### src/rtl/nand_chk_settle_timer.sv
// Down-counter that holds each vector for SETTLE cycles before the compare.
// zero is high once the preload has counted out; it stays high until the next load.
module nand_chk_settle_timer #(
    parameter int SETTLE = 2
) (
    input  logic clk,
    input  logic rst,
    input  logic load,
    output logic zero
);

    logic [3:0] scnt;

    always_ff @(posedge clk) begin
        if (rst) begin
            scnt <= 4'd0;
        end else if (load) begin
            scnt <= 4'(SETTLE - 1);
        end else if (scnt != 4'd0) begin
            scnt <= scnt - 4'd1;
        end
    end

    assign zero = (scnt == 4'd0);

endmodule

### config.mk
export PLATFORM = ihp-sg13g2
export DESIGN_NAME = nand_chk_settle_timer
export DESIGN_NICKNAME = d
export VERILOG_FILES = /design/src/rtl/nand_chk_settle_timer.sv
export SDC_FILE = /design/constraint.sdc
export NUM_CORES = 1
export LEC_CHECK = 0
export BUFFER_PORTS_ARGS = -buffer_cell sg13g2_buf_2
export CAP_MARGIN = 15
export CORE_AREA = 18 18 81 84
export CTS_CLUSTER_DIAMETER = 50
export DETAILED_ROUTE_END_ITERATION = 8
export DIE_AREA = 0 0 99 102
export HOLD_SLACK_MARGIN = 0.08
export PLACE_DENSITY = 0.3
export SKIP_LAST_GASP = 1
export SLEW_MARGIN = 10
export SYNTH_ARGS = -nofsm -noshare
export SYNTH_HDL_FRONTEND = slang
export SYNTH_SLANG_ARGS = --single-unit
### constraint.sdc
create_clock -name clk -period 0.8 [get_ports clk]
set_input_delay 0.16 -clock clk [delete_from_list [all_inputs] [get_ports clk]]
set_output_delay 0.16 -clock clk [all_outputs]
set_load 0.05 [all_outputs]
==> results of run 1 <==
==> through the flow <==
step	utilization	std cells	setup TNS [ns]	instance area [sq um]	power [W]
3_5_place_dp	0.105	29	0	419	0.000302
3_3_place_gp	0.105	29	0	419	0.000303
2_1_floorplan	-	23	0	370	0.000293
4_1_cts	0.115	32	-0.0293	463	0.000433
5_1_grt	0.116	32	-0.0699	464	0.000455
6_report	0.116	32	-0.0142	464	0.000427
==> path summary, 6_finish.rpt <==
check                  startpoint                   end  slack [ns]  cells after the start
min                           rst  scnt[0]$_SDFFE_PP0P_        0.15                      2
min reg2reg  scnt[3]$_SDFFE_PP0P_  scnt[3]$_SDFFE_PP0P_        0.33                      2
max reg2reg  scnt[1]$_SDFFE_PP0P_  scnt[0]$_SDFFE_PP0P_        0.15                      3
max          scnt[2]$_SDFFE_PP0P_                  zero       -0.01                      3
==> worst reg2reg max path: stages (launching register included) <==
cell,delay (ns)
dfrbpq_1,0.18
buf_1,0.10
nor4_1,0.17
nor3_1,0.07
==> cell type report <==
type | instances | area (sq um) | area share
Sequential cell | 4 | 198 | 0.426
Multi-Input combinational cell | 14 | 142 | 0.305
Clock buffer | 3 | 27.2 | 0.0586
Timing Repair Buffer | 6 | 63.5 | 0.137
Tie cell | 4 | 29.0 | 0.0625
Inverter | 1 | 5.44 | 0.0117
==> synthesized netlist by cell type, drive strengths merged <==
| library cell | count |
|---|---|
| nor4 | 1 |
| nor3 | 3 |
| or2 | 1 |
| nor2b | 1 |
| nand2 | 1 |
| nor2 | 1 |
| dfrbpq | 4 |
| and2 | 1 |
| a21oi | 2 |
| inv | 1 |
| nand3b | 1 |
| tiehi | 1 |
| o21ai | 2 |
==> logic make-up (layout without fill, tap and decap cells) <==
family,count (synthesis),count (layout),share of synthesized area
and+or+nand+nor,10,10,0.297
AOI/OAI and AO/OA,4,4,0.104
DFF,4,4,0.563
other,1,4,0.0208
buffers and inverters,1,10,0.0156
==> power groups by stage <==
stage          combinational [W]  sequential (W)  clock (W)
3_5_place_dp           0.0000253        0.000277          0
4_1_cts                0.0000296        0.000274   0.000129
6_report               0.0000303        0.000275   0.000122
5_1_grt                0.0000336        0.000274   0.000147
2_1_floorplan          0.0000153        0.000278          0
3_3_place_gp           0.0000258        0.000277          0
==> repair_timing <==
action | 4_1_cts | 5_1_grt
pin swaps | 2 | 1
setup buffers | 0 | 0
endpoints found under the setup margin | 1 | 1
gates resized for setup | 3 | 1
==> metal layers <==
layer | track usage | vias up | share of wire
Metal1 | - | 92 | -
Metal2 | 0.0207 | 72 | 0.45
Metal3 | 0.0230 | 0 | 0.54
Metal4 | 0 | 0 | 0
Metal5 | 0 | - | 0
==> metrics.yaml, run 1 <==
status: "finished with violations"
violations: "negative setup slack"
synth_top_area_share: 0.563
fill_cells: 305
end_kind: "output pin"
largest_register: "scnt"
core_area_sq_mm: 0.00401
cpPeakStageDelay_ns: 0.19
switchingPower_w: 0.0000649
drtIter0Drc: 2
power_frac_seq: 0.644
drive_gt1_frac: 0.313
worst-path-buf-inv: 1
whs_ns: 0.151
slew_viol_final: 0
wl_um: 567
grt_pass1_wl_mm: 1.02
hold_path.class: "input port to flop"
post_synth_num_cell_types: 14
dp_hpwl_um: 457
grt_overflow: 0
tritoncts: "built"
drv_fanout: 0
yosys_warnings: 1
drv_cap: 0
p_sw_frac: 0.152
required_ns: 0.64
grtUsageTotal: 0.0111
fin_crit_ns: 0.814
cp_top_family: "simple AND/OR/NAND/NOR gates"
die_w_um: 99
wl_metal4_um: 0
reg_top3: "scnt (4)"
antenna_found_initial: 0
fin_ws_ns: -0.0142
seq_area_frac_synth: 0.563
hold_viol: 0
die-area_sq_mm: 0.0101
wl_metal2_um: 257
area_delta_synth_final_pct: 33.3
die_y_um: 102
synth_area_leaders: "dfrbpq_1 56%, a21oi_1 5.2%, nor3_1 5.2%"
syn_avg_cell_area_sq_um: 17.4
via_per_inst: 5.13
rsz0062_at_grt: "true"
total_leakage_power_nw: 222
portBuffers: 3
cts_root_buf: "buf_2"
grt_start_max_net_pins: 5
arrival_ns: 0.65
htree_levels: 1
synth_cells: 20
place_ws_ns: 0.0965
start_kind: "flop"
critical_path_peak_fanout: 2
wl_per_cell_um: 17.7
path_cells: "nor3_2, and2_2, buf_8"
placementRows: 17
postCtsHoldBufs: 0
vias: 164
internal_power_w: 0.000362
diodes: 0
maxSlewHeadroom: 0.944
gp_congestion: 0.455
yosysTopAreaCell: "dfrbpq_1"
setup_violations: 1
syn_area_sq_um: 348
ys_ff_latch: 4
clock_sinks: 4
top_level_ports: 4
nNetsFinal: 37
crit_path_top_delay_cell: "dfrbpq_2"
p_per_area_mw_per_mm2: 919
metal3WireLength_um: 309
layout_commonest_cell: "buf_2"
tightest_slew_ns: 0.141
crit_type: "flop to output pin"
start_util: 0.0869
dr.pass1.iters: 4
ant_nets: 0
max-vdd-ir-drop_uv: 2290
numCtsBuffers: 3
clock_latency_ns: 0.13
drc: 0
finalClockSkew_ns: 0.00148
clkSlewWorstSetupHoldPaths_ns: 0.03
nWellTaps: 0
fmax_mhz: 1230
period_share: 1.02
power_frac_clock: 0.285
comb_power_share: 0.071
final_cell_mix: "5 x buf_2, 4 x tiehi, 3 x buf_1, 3 x dfrbpq_1"
largest_register_ffs: 4
clockBufferDepth: 2
grt_pass1_vias: 184
No activity file was read; power rests on OpenSTA's default activity.
==> run 2: changes to the inputs <==
Clock period 0.8 ns to 1.03 ns, I/O delays scaled along.
==> run 2 against run 1 <==
  * The flow now finishes without violations
  * Clock-buffer cell count did not move
  * Sequential share of layout area is 3.6 points higher
  * Clock power decreased by 23%
  * Global-route usage is 0.17 points lower
  * Power down 24%
  * Critical path type unchanged
  * Critical endpoint unchanged
  * Largest power group unchanged
  * Highest routed layer is now Metal4
==> metrics.yaml, run 2 (synthesis gave the netlist of run 1 again) <==
status: "finished, final reports clean"
vias: 151
clock_sinks: 4
reg_top3: "scnt (4)"
start_kind: "flop"
metal3WireLength_um: 243
fill_cells: 309
drtIter0Drc: 10
critical_path_peak_fanout: 5
top_usage_layer: "Metal2"
cpPeakStageDelay_ns: 0.22
max-vdd-ir-drop_uv: 1780
clock_latency_ns: 0.13
metal2_usage: 0.0240
hold_viol: 0
portBuffers: 3
nWellTaps: 0
r2r_slack_ns: 0.46
placementRows: 17
tritoncts: "built"
grt_pass1_wl_um: 856
cts_setup_buffers: 0
end_kind: "output pin"
crit_type: "flop to output pin"
ant_nets: 0
p_per_area_mw_per_mm2: 767
arrival_ns: 0.73
maxSlewHeadroom: 0.950
largest_register: "scnt"
path_cells: "nor3_2, and2_1, buf_2"
postCtsHoldBufs: 0
drc: 0
antenna_found_initial: 0
cts_root_buf: "buf_2"
hold_path.class: "input port to flop"
wl_per_cell_um: 17.9
gp_congestion: 0.466
die-area_sq_mm: 0.0101
crit_path_top_delay_cell: "dfrbpq_1"
final_cell_mix: "6 x buf_2, 4 x dfrbpq_1, 4 x tiehi"
numCtsBuffers: 3
grt_start_max_net_pins: 6
grtUsageTotal: 0.00939
min-delay-start: "rst"
setup_violations: 0
core_area_sq_mm: 0.00401
dp_hpwl_um: 414
critPathLaunch: "scnt[0]$_SDFFE_PP0P_"
required_ns: 0.82
htree_levels: 1
grt_util_metal4: 0
grt_pass1_vias: 150
total_leakage_power_nw: 223
via_per_inst: 5.21
die_w_um: 99
fin_crit_ns: 0.931
start_util: 0.0869
wl_um: 520
area_delta_synth_final_pct: 21.9
top_level_ports: 4
largest_register_ffs: 4
final.setup.tns_ns: 0
layout_commonest_cell: "buf_2"
cts_resized: 0
drv_fanout: 0
use_metal3: 0.0145
die_y_um: 102
fin_util: 0.106
diodes: 0
r2r_start: "scnt[0]$_SDFFE_PP0P_"
drive_gt1_frac: 0.276
clockBufferDepth: 2
wl_metal4_um: 2
dr.pass1.iters: 3
fmax_mhz: 1070
period_share: 0.904
drv_cap: 0
finalClockSkew_ns: 0.00131
wl_metal2_um: 273
clkSlewWorstSetupHoldPaths_ns: 0.03
grt_overflow: 0
tightest_slew_ns: 0.125
slew_viol_final: 0
nNetsFinal: 34
rsz0062_at_grt: "false"
[run 2: worst max-delay path: cells and delay by family, from the launching register on]
kind                   cells  cell delay, ns
and+or+nand+nor            2            0.23
buffers and inverters      1            0.14
DFF                        1            0.22
[run 2: cell type report]
type,instances,area [sq um],area share
inverters,1,5.44,0.0128
repair buffers,3,27.2,0.0641
multi-input cells,14,140,0.329
tie cells,4,29.0,0.0684
flip-flops and latches,4,196,0.462
clock buffers,3,27.2,0.0641
[run 2: report_power, final]
part / total, W / internal, W / switching, W
clock: 0.0000936 / 0.0000567 / 0.0000367
sequential: 0.000215 / 0.000213 / 0.00000198
combinational: 0.0000174 / 0.00000755 / 0.00000987
[run 2: layer usage]
layer   vias to the layer above  part of all wire
Metal5                        -                 0
Metal4                        0            0.0038
Metal3                        2              0.47
Metal2                       63              0.53
Metal1                       86                 -
[run 2: final timing paths]
path	end	depth (start not counted)
setup / recovery	zero	3
hold / removal	scnt[0]$_SDFFE_PP0P_	2
setup reg to reg	scnt[2]$_SDFFE_PP0P_	3
hold reg to reg	scnt[3]$_SDFFE_PP0P_	2
[run 2: stage by stage]
| stage | worst slack [ns] | instance area (sq um) | instances | hold slack [ns] | total power, W |
|---|---|---|---|---|---|
| 5_1_grt | 0.0447 | 425 | 29 | 0.191 | 0.000338 |
| 3_3_place_gp | 0.237 | 397 | 26 | 0.324 | 0.000234 |
| 3_5_place_dp | 0.241 | 397 | 26 | 0.316 | 0.000234 |
| 2_1_floorplan | 0.288 | 370 | 23 | 0.265 | 0.000228 |
| 4_1_cts | 0.0852 | 425 | 29 | 0.195 | 0.000329 |
| 6_report | 0.0987 | 425 | 29 | 0.195 | 0.000326 |
